[config.mk]
export PLATFORM = ihp-sg13g2
export DESIGN_NAME = tick_down_counter
export DESIGN_NICKNAME = d
export VERILOG_FILES = /design/src/rtl/tick_down_counter.sv
export SDC_FILE = /design/constraint.sdc
export NUM_CORES = 1
export LEC_CHECK = 0
export ABC_AREA = 1
export ABC_CLOCK_PERIOD_IN_PS = 2000
export BUFFER_PORTS_ARGS = -buffer_cell sg13g2_buf_2
export CAP_MARGIN = 15
export CORE_MARGIN = 22
export CORE_UTILIZATION = 50
export DETAILED_ROUTE_END_ITERATION = 10
export PLACE_DENSITY = 0.74
export SLEW_MARGIN = 20
export SYNTH_ARGS = -nofsm -noshare
export SYNTH_HDL_FRONTEND = slang
export SYNTH_SLANG_ARGS = --single-unit
export TNS_END_PERCENT = 50
[constraint.sdc]
create_clock -name clk -period 2 [get_ports clk]
set_clock_uncertainty 0.1 [all_clocks]
set_input_delay 0.1 -clock clk [delete_from_list [all_inputs] [get_ports clk]]
set_output_delay 0.1 -clock clk [all_outputs]
set_load 0.02 [all_outputs]
[src/rtl/tick_down_counter.sv]
// -----------------------------------------------------------------------------
// tick_down_counter
//
// Loadable countdown timer with a built-in synchronous prescaler. Every flop
// is clocked by one free-running clock. The prescaler does not make a derived
// clock. It produces a one-cycle tick enable that gates the decrement. All
// state updates on the FALLING edge of clk.
//
// Optional build macro:
//   TICK_DOWN_AUTO_RELOAD_EN
//     Undefined: one-shot. Reaching zero parks the block in DONE.
//     Defined:   auto-reload. The count reloads on expiry and stays in RUN.
//
// Parameters:
//   WIDTH          count width
//   PRESCALE_BITS  prescaler width; one tick every 2^PRESCALE_BITS clk cycles
//
// Ports:
//   clk         in   system clock (state updates on falling edge)
//   reset       in   asynchronous, active-high reset
//   load        in   load load_val into count and reload register
//   load_val    in   [WIDTH-1:0] value to load
//   start       in   begin / restart the countdown
//   pause       in   level; freezes the countdown while high
//   stop        in   abort; return to IDLE with count cleared
//   count       out  [WIDTH-1:0] current count
//   state       out  [1:0] IDLE=0, RUN=1, PAUSED=2, DONE=3
//   busy        out  high in RUN or PAUSED
//   done        out  high while in DONE
//   zero_pulse  out  one-cycle pulse when the count expires
//
// Control priority on each edge: stop > load > start > pause.
// -----------------------------------------------------------------------------
module tick_down_counter #(
    parameter int WIDTH         = 4,
    parameter int PRESCALE_BITS = 20
) (
    input  logic             clk,
    input  logic             reset,
    input  logic             load,
    input  logic [WIDTH-1:0] load_val,
    input  logic             start,
    input  logic             pause,
    input  logic             stop,
    output logic [WIDTH-1:0] count,
    output logic [1:0]       state,
    output logic             busy,
    output logic             done,
    output logic             zero_pulse
);

    localparam logic [1:0] S_IDLE   = 2'd0;
    localparam logic [1:0] S_RUN    = 2'd1;
    localparam logic [1:0] S_PAUSED = 2'd2;
    localparam logic [1:0] S_DONE   = 2'd3;

    // -------------------------------------------------------------------------
    // Registers
    // -------------------------------------------------------------------------
    logic [1:0]               r_state;
    logic [WIDTH-1:0]         r_count;
    logic [WIDTH-1:0]         r_reload;
    logic [PRESCALE_BITS-1:0] r_prescale;
    logic                     r_zero_pulse;

    // Next-state values
    logic [1:0]               w_state_next;
    logic [WIDTH-1:0]         w_count_next;
    logic [WIDTH-1:0]         w_reload_next;
    logic [PRESCALE_BITS-1:0] w_prescale_next;
    logic                     w_zero_pulse_next;

    // -------------------------------------------------------------------------
    // Helper decodes
    // -------------------------------------------------------------------------
    logic                     w_tick;
    logic                     w_count_is_one;
    logic [WIDTH-1:0]         w_start_val;
    logic                     w_start_ok;
    logic                     w_reload_nonzero;

    // The tick fires on the cycle where the prescaler is all-ones. The
    // prescaler then wraps to zero on that same edge. It only counts in RUN,
    // so the tick is qualified by the state.
    assign w_tick           = (r_state == S_RUN) && (&r_prescale);
    assign w_count_is_one   = (r_count == WIDTH'(1));
    assign w_reload_nonzero = (r_reload != '0);

    // From IDLE, a start uses the value being loaded on the same edge, if any.
    // Otherwise it uses the count already held. A zero start value is ignored.
    assign w_start_val      = load ? load_val : r_count;
    assign w_start_ok       = (w_start_val != '0);

    // -------------------------------------------------------------------------
    // Next-state logic
    // -------------------------------------------------------------------------
    always_comb begin
        w_state_next      = r_state;
        w_count_next      = r_count;
        w_reload_next     = r_reload;
        w_prescale_next   = r_prescale;
        w_zero_pulse_next = 1'b0;

        if (stop) begin
            // Abort from anywhere. The reload value is kept so a later start
            // from DONE still has something to reload.
            w_state_next    = S_IDLE;
            w_count_next    = '0;
            w_prescale_next = '0;
        end else begin
            case (r_state)
                S_IDLE: begin
                    w_prescale_next = '0;
                    if (load) begin
                        w_count_next  = load_val;
                        w_reload_next = load_val;
                    end
                    if (start && w_start_ok) begin
                        // The prescaler is already zero here. This is the
                        // RUN entry point.
                        w_state_next = S_RUN;
                    end
                end

                S_RUN: begin
                    // load has no effect while counting.
                    if (start) begin
                        // Restart: fresh prescaler period, count from reload.
                        w_count_next    = r_reload;
                        w_prescale_next = '0;
                    end else if (pause) begin
                        // Freeze now. The prescaler is held, so resuming
                        // later finishes the interrupted period.
                        w_state_next = S_PAUSED;
                    end else begin
                        w_prescale_next = r_prescale + PRESCALE_BITS'(1);
                        if (w_tick) begin
                            if (w_count_is_one) begin
                                w_zero_pulse_next = 1'b1;
`ifdef TICK_DOWN_AUTO_RELOAD_EN
                                // Keep running. The prescaler keeps wrapping
                                // freely, so every period is exactly
                                // reload * 2^PRESCALE_BITS cycles.
                                w_count_next = r_reload;
`else
                                w_count_next    = '0;
                                w_state_next    = S_DONE;
                                w_prescale_next = '0;
`endif
                            end else begin
                                w_count_next = r_count - WIDTH'(1);
                            end
                        end
                    end
                end

                S_PAUSED: begin
                    // load has no effect while paused.
                    if (start) begin
                        w_state_next    = S_RUN;
                        w_count_next    = r_reload;
                        w_prescale_next = '0;
                    end else if (!pause) begin
                        // Resume. The prescaler keeps its held value and
                        // starts advancing on the next edge in RUN.
                        w_state_next = S_RUN;
                    end
                end

                S_DONE: begin
                    w_prescale_next = '0;
                    if (load) begin
                        w_count_next  = load_val;
                        w_reload_next = load_val;
                        w_state_next  = S_IDLE;
                    end else if (start && w_reload_nonzero) begin
                        w_count_next = r_reload;
                        w_state_next = S_RUN;
                    end
                end

                default: begin
                    w_state_next    = S_IDLE;
                    w_count_next    = '0;
                    w_prescale_next = '0;
                end
            endcase
        end
    end

    // -------------------------------------------------------------------------
    // State registers (falling edge, asynchronous reset)
    // -------------------------------------------------------------------------
    always_ff @(negedge clk or posedge reset) begin
        if (reset) begin
            r_state      <= S_IDLE;
            r_count      <= '0;
            r_reload     <= '0;
            r_prescale   <= '0;
            r_zero_pulse <= 1'b0;
        end else begin
            r_state      <= w_state_next;
            r_count      <= w_count_next;
            r_reload     <= w_reload_next;
            r_prescale   <= w_prescale_next;
            r_zero_pulse <= w_zero_pulse_next;
        end
    end

    // -------------------------------------------------------------------------
    // Outputs: registered values, or decodes of the registered state
    // -------------------------------------------------------------------------
    assign count      = r_count;
    assign state      = r_state;
    assign busy       = (r_state == S_RUN) || (r_state == S_PAUSED);
    assign done       = (r_state == S_DONE);
    assign zero_pulse = r_zero_pulse;

endmodule
==> results of run 1 <==
==> what timing repair did <==
item,4_1_cts,5_1_grt
endpoints found under the hold margin,0,0
hold buffers,0,0
setup endpoints to repair,1,6
gates resized for setup,1,8
pin swaps,0,1
==> per-stage QoR <==
stage / worst slack, ps / hold slack [ps]
after floorplan: -15.74 / 179.1
after global placement: -116.4 / 192.6
after detailed placement: -169.6 / 200.0
after CTS: 11.40 / 207.6
after global routing: 1.744 / 226.7
final: 70.64 / 205.3
==> cells in the final DEF (no fill, tap or decap), drive strengths merged <==
cell type and instances:
buf 73, inv 70, nand2 42, nor2 36, dfrbpq 31, nand3 17, a21oi 16, o21ai 15
nor3 13, a221oi 6, nor2b 5, nand4 4, nand3b 3, mux2 3, nor4 2, or2 1
and3 1, a21o 1, xnor2 1
==> cell families (layout without fill, tap and decap cells) <==
family | count (synthesis) | after routing | share of synthesized area
simple gates | 124 | 124 | 0.3226
flops | 31 | 31 | 0.4655
mux | 3 | 3 | 0.01669
buf+inv | 43 | 143 | 0.07397
compound gates | 38 | 38 | 0.1168
xor+xnor | 1 | 1 | 0.004449
==> tightest hold or removal path, stage by stage, from the launching register on <==
cell      delay, ps
dfrbpq_1        160
inv_1            50
a21oi_1          60
==> path summary, 6_finish.rpt <==
check                                    from              to  slack [ps]
worst max-delay path                 state[0]            busy          70
worst min-delay path            r_prescale[6]   r_prescale[6]         210
worst max register to register  r_prescale[0]        count[0]         370
worst min register to register  r_prescale[6]   r_prescale[6]         210
max in group asynchronous               reset  r_prescale[13]         440
min in group asynchronous               reset   r_prescale[1]        1140
==> routing by layer <==
layer / part of all wire / GRT usage
Metal5: 0 / 0
Metal4: 0.019 / 0
Metal3: 0.40 / 0.08444
Metal2: 0.58 / 0.1572
==> final cells by class <==
type	count	share of cell area
clock inverter	32	0.04220
timing repair buffer	64	0.1292
inverter	38	0.05451
multi-input combinational	166	0.3736
sequential	31	0.3688
clock buffer	9	0.03165
==> registers in the layout, indices dropped and copies added, names as in the netlist <==
signal	cells
r_reload	4
r_prescale	20
state	2
zero_pulse	1
count	4
==> power by group through the flow <==
stage | Sequential [mW] | Combinational [mW] | Clock, mW
after detailed placement | 1.06 | 0.509 | 0.0682
after global routing | 1.07 | 0.591 | 0.497
after floorplan | 1.07 | 0.306 | 0.0682
final | 1.06 | 0.521 | 0.444
after CTS | 1.06 | 0.514 | 0.449
after global placement | 1.06 | 0.508 | 0.0682
==> flow_metrics.env, run 1 <==
export IMPL_setup_viol=0
export IMPL_rr_worst_depth=11
export IMPL_worst_path_stages=4
export IMPL_rsz0062_at_grt="false"
export IMPL_num_rows=21
export IMPL_min_path_cells=2
export IMPL_syn_nets=250
export IMPL_core_area_um2=6401
export IMPL_ys_top_cells_by_count="inv_1, nand2_1, nor2_1, dfrbpq_1, nand3_1"
export IMPL_wl_metal3_um=2433
export IMPL_cp_required_ps=1800
export IMPL_yosys_warnings=1
export IMPL_initialDrtViolationCount=65
export IMPL_ios=19
export IMPL_cp_max_fo=6
export IMPL_cap_violations=0
export IMPL_critPathMaxStageDelay_ps=210
export IMPL_power_frac_comb=0.257
export IMPL_clockPowerShare=0.219
export IMPL_tns_ps=0
export IMPL_metal2Wirelength_um=3536
export IMPL_grt_max_degree=9
export IMPL_swShare=0.2988
export IMPL_place_inst=300
export IMPL_intPower_mw=1.421
export IMPL_cts_max_level=3
export IMPL_nWellTaps=0
export IMPL_dieArea_um2=15570
export IMPL_post_route_util=0.6448
export IMPL_fin_cells=340
export IMPL_areaGrowthSynthToFinish_pct=26.53
export IMPL_cts_root_buf="buf_4"
export IMPL_yosys_area_top_type_share=0.4655
export IMPL_seq_area_um2=1522
export IMPL_insertion_delay_ps=220
export IMPL_synthFlopType="dfrbpq_1"
export IMPL_portBuffers=18
export IMPL_p_per_area_nw_per_um2=491.1
export IMPL_drcViolationCount=0
export IMPL_maxSlewViolCount=0
export IMPL_first_pass_iters=4
export IMPL_cts_setup_buffers=0
export IMPL_fin_area_um2=4128
export IMPL_crit_arrival_ps=1730
export IMPL_drt_wirelength_per_cell_um=17.90
export IMPL_place_hpwl_um=4570
export IMPL_placed_cell_area_um2=3798
export IMPL_leakage_nw=155.1
export IMPL_syn_area_um2=3262
export IMPL_cts_tree="built"
export IMPL_slew_headroom=0.8804
export IMPL_grt_pass1_wl_um=10200
export IMPL_gp_congestion=0.4841
export IMPL_multi_input_area_um2=1542
export IMPL_ant_nets=0
export IMPL_grt_pass1_vias=1779
export IMPL_critical_path_top_delay_family="flip-flops"
export IMPL_nNetsFinal=351
export IMPL_end_kind="primary output"
export IMPL_die_x_um=124.8
export IMPL_slowest_stage="dfrbpq_2"
export IMPL_track_usage=0.05808
export IMPL_drive_above_1_share=0.1824
export IMPL_grt_overflow_total=0
export IMPL_pwr_share_seq=0.524
export IMPL_irDropWorstVdd_uv=4388
export IMPL_start_kind="flop"
export IMPL_ys_seq_elements=31
export IMPL_yosysSeqAreaShare=0.4655
export IMPL_dr_total_vias=1780
export IMPL_cp_cell_sequence="nand2_1, inv_2, nor2_2, buf_2"
export IMPL_total_power_mw=2.027
export IMPL_chipHeight_um=124.8
export IMPL_clk_pin_slew_worst_paths_ps=30
export IMPL_fill_cells=362
export IMPL_crit_type="reg2out"
export IMPL_p_sw_mw=0.6058
export IMPL_yosysUniqueCellTypes=22
export IMPL_path_buf_inv=2
export IMPL_drt_wl_total_um=6087
export IMPL_synth_largest_area_cell="dfrbpq_1"
export IMPL_syn_inst=240
export IMPL_hp_class="reg2reg"
export IMPL_via_per_inst=5.235
export IMPL_outcome="completed"
export IMPL_worst_slew_pin_slew_ps=299.9
export IMPL_yosysMostFrequentCell="inv_1"
export IMPL_start_util=0.5096
export IMPL_cts_buffers=9
export IMPL_metal4_length_um=117
export IMPL_antenna_found_initial=0
export IMPL_hold_viol=0
export IMPL_clock_sinks=31
export IMPL_synthTopCellsByArea="dfrbpq_1, nand2_1, nor2_1"
export IMPL_syn_area_per_cell_um2=13.59
export IMPL_antenna_cells=0
export IMPL_drv_fanout=0
export IMPL_cts_buffer_depth=2
No activity file was read; power rests on OpenSTA's default activity.
==> run 2: changes to the inputs <==
--- a/config.mk
+++ b/config.mk
@@ -9,6 +9,7 @@
 export ABC_CLOCK_PERIOD_IN_PS = 2000
 export BUFFER_PORTS_ARGS = -buffer_cell sg13g2_buf_2
 export CAP_MARGIN = 15
+export CORE_ASPECT_RATIO = 1.4
 export CORE_MARGIN = 22
 export CORE_UTILIZATION = 50
 export DETAILED_ROUTE_END_ITERATION = 10
==> run 2 against run 1 <==
Combinational power rose by 5.0%. Critical path type is now in2reg. First-iteration DRC count grew to 2.6 times the previous value. Sequential share of layout area is 0.26 points lower. Sequential power barely moved. Worst hold slack better by 4.3 ps. Highest routed layer is now Metal5.
==> flow_metrics.env, run 2 (same netlist as run 1, synthesis figures left out) <==
export IMPL_outcome="completed"
export IMPL_clockPowerShare=0.220
export IMPL_drive_above_1_share=0.1829
export IMPL_cap_violations=0
export IMPL_nNetsFinal=350
export IMPL_die_x_um=112.3
export IMPL_antenna_cells=0
export IMPL_irDropWorstVdd_uv=5246
export IMPL_hold_viol=0
export IMPL_chipHeight_um=139.6
export IMPL_power_frac_comb=0.265
export IMPL_nWellTaps=0
export IMPL_first_pass_iters=4
export IMPL_num_rows=25
export IMPL_insertion_delay_ps=220
export IMPL_cts_tree="built"
export IMPL_worst_slew_pin_slew_ps=196.9
export IMPL_cts_buffers=9
export IMPL_tns_ps=0
export IMPL_ant_nets=0
export IMPL_dieArea_um2=15670
export IMPL_antenna_found_initial=0
export IMPL_drv_fanout=0
export IMPL_fin_area_um2=4157
export IMPL_core_area_um2=6441
export IMPL_holdWs_ps=209.6
export IMPL_cp_required_ps=980
export IMPL_crit_arrival_ps=920
export IMPL_grt_pass1_wl_um=10840
export IMPL_r2r_start="r_prescale[0]"
export IMPL_start_util=0.5065
export IMPL_crit_type="in2reg"
export IMPL_track_usage=0.06312
export IMPL_swShare=0.3093
export IMPL_place_hpwl_um=5035
export IMPL_drt_wirelength_per_cell_um=20.13
export IMPL_layout_commonest_cell="inv_1"
export IMPL_maxSlewViolCount=0
export IMPL_grt_pass1_vias=1882
export IMPL_intPower_mw=1.427
export IMPL_cp_max_fo=4
export IMPL_multi_input_area_um2=1544
export IMPL_r2r_setup_slack_ps=350
export IMPL_cts_setup_buffers=0
export IMPL_ctsHoldBuffers=0
export IMPL_clock_sinks=31
export IMPL_p_per_area_nw_per_um2=496.9
export IMPL_cp_cell_sequence="buf_2, inv_8, o21ai_1, nand2_2, nand3_1, nor2b_1, nand2_2, inv_2, nand2_2, inv_2, nor2_2, nor3_1"
export IMPL_leakage_nw=160.0
export IMPL_largest_reg_flops=20
export IMPL_drt_wl_total_um=6825
export IMPL_grt_overflow_total=0
export IMPL_final_cell_mix="inv_1, buf_1, nand2_1, nor2_1, dfrbpq_1"
export IMPL_worstHoldEndpoint="r_prescale[10]"
export IMPL_regMostFlops="r_prescale"
export IMPL_end_kind="flop"
export IMPL_drcViolationCount=0
export IMPL_pwr_share_seq=0.515
export IMPL_critPathMaxStageDelay_ps=110
export IMPL_gp_congestion=0.5134
export IMPL_placed_cell_area_um2=3823
export IMPL_start_kind="input pin"
export IMPL_rsz0062_at_grt="true"
export IMPL_setup_viol=0
export IMPL_hp_class="reg2reg"
export IMPL_clk_pin_slew_worst_paths_ps=30
export IMPL_cts_max_level=3
export IMPL_portBuffers=18
export IMPL_post_route_util=0.6454
export IMPL_cts_buffer_depth=2
export IMPL_dr_total_vias=1937
export IMPL_cts_root_buf="buf_4"
export IMPL_rr_worst_depth=11
export IMPL_seq_area_um2=1522
export IMPL_initialDrtViolationCount=169
export IMPL_r2r_end="count[2]"
export IMPL_slew_headroom=0.9215
export IMPL_slowest_stage="nor2b_1"
export IMPL_via_per_inst=5.714
export IMPL_min_path_cells=2
export IMPL_areaGrowthSynthToFinish_pct=27.42
export IMPL_p_sw_mw=0.6389
export IMPL_fill_cells=355
export IMPL_path_common_cell="nand2_2"
export IMPL_grt_max_degree=9
export IMPL_ios=19
export IMPL_hold_start="r_prescale[10]"
[run 2: worst max-delay path by stage]
stage	from	slack, ps	end	cells past startpoint
after CTS	state[0]	7	busy	4
after global placement	load	-150	count[3]	9
after detailed placement	load	-190	count[3]	9
after global routing	load	-3	state[0]	11
after floorplan	stop	-20	r_prescale[11]	8
final	pause	60	r_prescale[5]	12
[run 2: worst max-delay path, delay by kind of cell]
| family | cells | cell delay [ps] |
|---|---|---|
| simple gates | 7 | 530 |
| buf+inv | 4 | 190 |
| compound gates | 1 | 90 |
[run 2: power by group through the flow]
stage / clock, mW / sequential, mW / combinational, mW
2_1_floorplan: 0.0682 / 1.07 / 0.306
3_3_place_gp: 0.0682 / 1.06 / 0.519
3_5_place_dp: 0.0682 / 1.07 / 0.531
4_1_cts: 0.457 / 1.06 / 0.540
5_1_grt: 0.507 / 1.08 / 0.603
6_report: 0.454 / 1.06 / 0.547
[run 2: through the flow]
| stage | total power, mW | std cells | setup WS, ps |
|---|---|---|---|
| floorplan | 1.446 | 240 | -15.74 |
| global placement | 1.651 | 299 | -146.0 |
| detailed placement | 1.664 | 299 | -187.1 |
| CTS | 2.058 | 339 | 6.711 |
| global route | 2.185 | 339 | -3.336 |
| finish | 2.066 | 339 | 60.35 |
[run 2: area by class of cell]
| type | instances | share of cell area |
|---|---|---|
| Clock buffer | 9 | 0.03143 |
| Multi-Input combinational cell | 166 | 0.3715 |
| Clock inverter | 32 | 0.04190 |
| Inverter | 38 | 0.05412 |
| Timing Repair Buffer | 63 | 0.1349 |
| Sequential cell | 31 | 0.3662 |
[run 2: timing repair]
action,CTS,global route
endpoints found under the setup margin,1,6
pin swaps,0,1
gates resized for setup,3,7
[run 2: per-layer routing]
layer,part of all wire,wire length (um),global-route usage,vias up
Metal5,0.0045,31,0,-
Metal4,0.057,390,0.007064,7
Metal3,0.35,2366,0.08018,58
Metal2,0.59,4037,0.1787,856
Metal1,-,-,-,1016
==> run 3: changes to the inputs <==
--- a/config.mk
+++ b/config.mk
@@ -6,14 +6,13 @@
 export NUM_CORES = 1
 export LEC_CHECK = 0
 export ABC_AREA = 1
-export ABC_CLOCK_PERIOD_IN_PS = 2000
 export BUFFER_PORTS_ARGS = -buffer_cell sg13g2_buf_2
 export CAP_MARGIN = 15
 export CORE_ASPECT_RATIO = 1.4
 export CORE_MARGIN = 22
-export CORE_UTILIZATION = 50
+export CORE_UTILIZATION = 40
 export DETAILED_ROUTE_END_ITERATION = 10
-export PLACE_DENSITY = 0.74
+export PLACE_DENSITY = 0.62
 export SLEW_MARGIN = 20
 export SYNTH_ARGS = -nofsm -noshare
 export SYNTH_HDL_FRONTEND = slang
==> run 3 against run 2 <==
Worst hold slack lost 5.5 ps. Via count shrank 6.3%. Die area grew 16%. Setup slack gained 3.5 ps. Wire length shrank 6.1%. Non-clock buffer count shrank 1. Largest power group unchanged. Sequential power is essentially flat. Flip-flop and latch count is the same.
==> flow_metrics.env, run 3 (same netlist as run 1, synthesis figures left out) <==
export IMPL_drt_wl_total_um=6411
export IMPL_die_x_um=120.3
export IMPL_core_area_um2=8027
export IMPL_worst_path_stages=4
export IMPL_critical_path_top_delay_family="flip-flops"
export IMPL_min_path_cells=2
export IMPL_post_place_ws_ps=-136.5
export IMPL_start_util=0.4064
export IMPL_grt_max_degree=9
export IMPL_cts_buffers=9
export IMPL_largest_reg_flops=20
export IMPL_cp_max_fo=5
export IMPL_placed_cell_area_um2=3841
export IMPL_grt_pass1_vias=1801
export IMPL_grt_overflow_total=0
export IMPL_ios=19
export IMPL_ant_nets=0
export IMPL_end_kind="primary output"
export IMPL_worst_slew_pin_slew_ps=265.1
export IMPL_num_rows=28
export IMPL_dieArea_um2=18150
export IMPL_p_per_area_nw_per_um2=491.8
export IMPL_cap_violations=0
export IMPL_fin_area_um2=4151
export IMPL_areaGrowthSynthToFinish_pct=27.25
export IMPL_clock_sinks=31
export IMPL_hp_class="reg2reg"
export IMPL_cp_cell_sequence="nand2_1, inv_2, nor2_2, buf_2"
export IMPL_rsz0062_at_grt="false"
export IMPL_first_pass_iters=4
export IMPL_slew_headroom=0.8943
export IMPL_maxSlewViolCount=0
export IMPL_chipHeight_um=150.9
export IMPL_place_hpwl_um=5051
export IMPL_hold_viol=0
export IMPL_tns_ps=0
export IMPL_setup_ws_ps=63.89
export IMPL_clk_pin_slew_worst_paths_ps=30
export IMPL_nWellTaps=0
export IMPL_portBuffers=18
export IMPL_rr_worst_depth=11
export IMPL_cp_required_ps=1800
export IMPL_layout_commonest_cell="inv_1"
export IMPL_antenna_found_initial=0
export IMPL_cts_tree="built"
export IMPL_post_route_util=0.5172
export IMPL_setup_viol=0
export IMPL_gp_congestion=0.4664
export IMPL_grt_pass1_wl_um=10720
export IMPL_nNetsFinal=349
export IMPL_crit_arrival_ps=1740
export IMPL_via_per_inst=5.370
export IMPL_path_buf_inv=2
export IMPL_crit_type="reg2out"
export IMPL_antenna_cells=0
export IMPL_drive_above_1_share=0.1686
export IMPL_wl_metal3_um=2232
export IMPL_cts_buffer_depth=2
export IMPL_initialDrtViolationCount=103
export IMPL_drt_wirelength_per_cell_um=18.97
export IMPL_critPathMaxStageDelay_ps=220
export IMPL_cts_max_level=3
export IMPL_outcome="completed"
export IMPL_cts_root_buf="buf_4"
export IMPL_drcViolationCount=0
export IMPL_track_usage=0.05465
export IMPL_leakage_nw=251.8
export IMPL_irDropWorstVdd_uv=3299
export IMPL_insertion_delay_ps=210
export IMPL_fill_cells=517
export IMPL_metal4_length_um=85
export IMPL_metal2Wirelength_um=4093
export IMPL_ctsHoldBuffers=0
export IMPL_drv_fanout=0
export IMPL_regMostFlops="r_prescale"
export IMPL_start_kind="flop"
export IMPL_slowest_stage="dfrbpq_1"
export IMPL_dr_total_vias=1815
export IMPL_final_cell_mix="inv_1, buf_1, nand2_1, nor2_1, dfrbpq_1"
[run 3: timing repair]
action                     4_1_cts  5_1_grt
gates resized for setup          1        3
setup endpoints to repair        1        1
pin swaps                        0        0
setup buffers                    0        0
gates cloned                     0        0
hold endpoints to repair         0        0
[run 3: final cells by class]
| type | instances | area (um2) | share of cell area |
|---|---|---|---|
| inverter | 38 | 225.0 | 0.05420 |
| clock inverter | 32 | 174.2 | 0.04196 |
| timing repair buffer | 62 | 577.0 | 0.1390 |
| clock buffer | 9 | 130.6 | 0.03147 |
| multi-input combinational | 166 | 1524 | 0.3671 |
| sequential | 31 | 1520 | 0.3663 |
[run 3: metal layers]
layer	part of all wire	vias to the layer above	GRT usage
Metal1	-	1013	-
Metal2	0.64	781	0.1600
Metal3	0.35	21	0.07086
Metal4	0.013	0	0
Metal5	0	-	0
[run 3: power by group]
part | switching [mW] | internal [mW]
clock | 0.223 | 0.214
combinational | 0.313 | 0.229
sequential | 0.0761 | 0.987
total | 0.611 | 1.43
[run 3: metrics by stage]
stage	std cells	power, mW	hold WS, ps
after floorplan	240	1.446	179.1
after global placement	298	1.671	191.0
after detailed placement	298	1.674	198.6
after CTS	338	2.050	206.6
after global routing	338	2.172	242.5
final	338	2.042	204.1
[run 3: tightest hold or removal path, cell delays in order (launching register included)]
cell,delay (ps)
dfrbpq_1,180
a21oi_1,50
nor3_1,40
[run 3: final timing paths]
check	startpoint	endpoint	slack, ps
max	state[1]	busy	60
min	r_prescale[8]	r_prescale[8]	200
max reg2reg	r_prescale[0]	state[0]	210
min reg2reg	r_prescale[8]	r_prescale[8]	200
max in group asynchronous	reset	r_prescale[3]	440
min in group asynchronous	reset	r_prescale[12]	1110
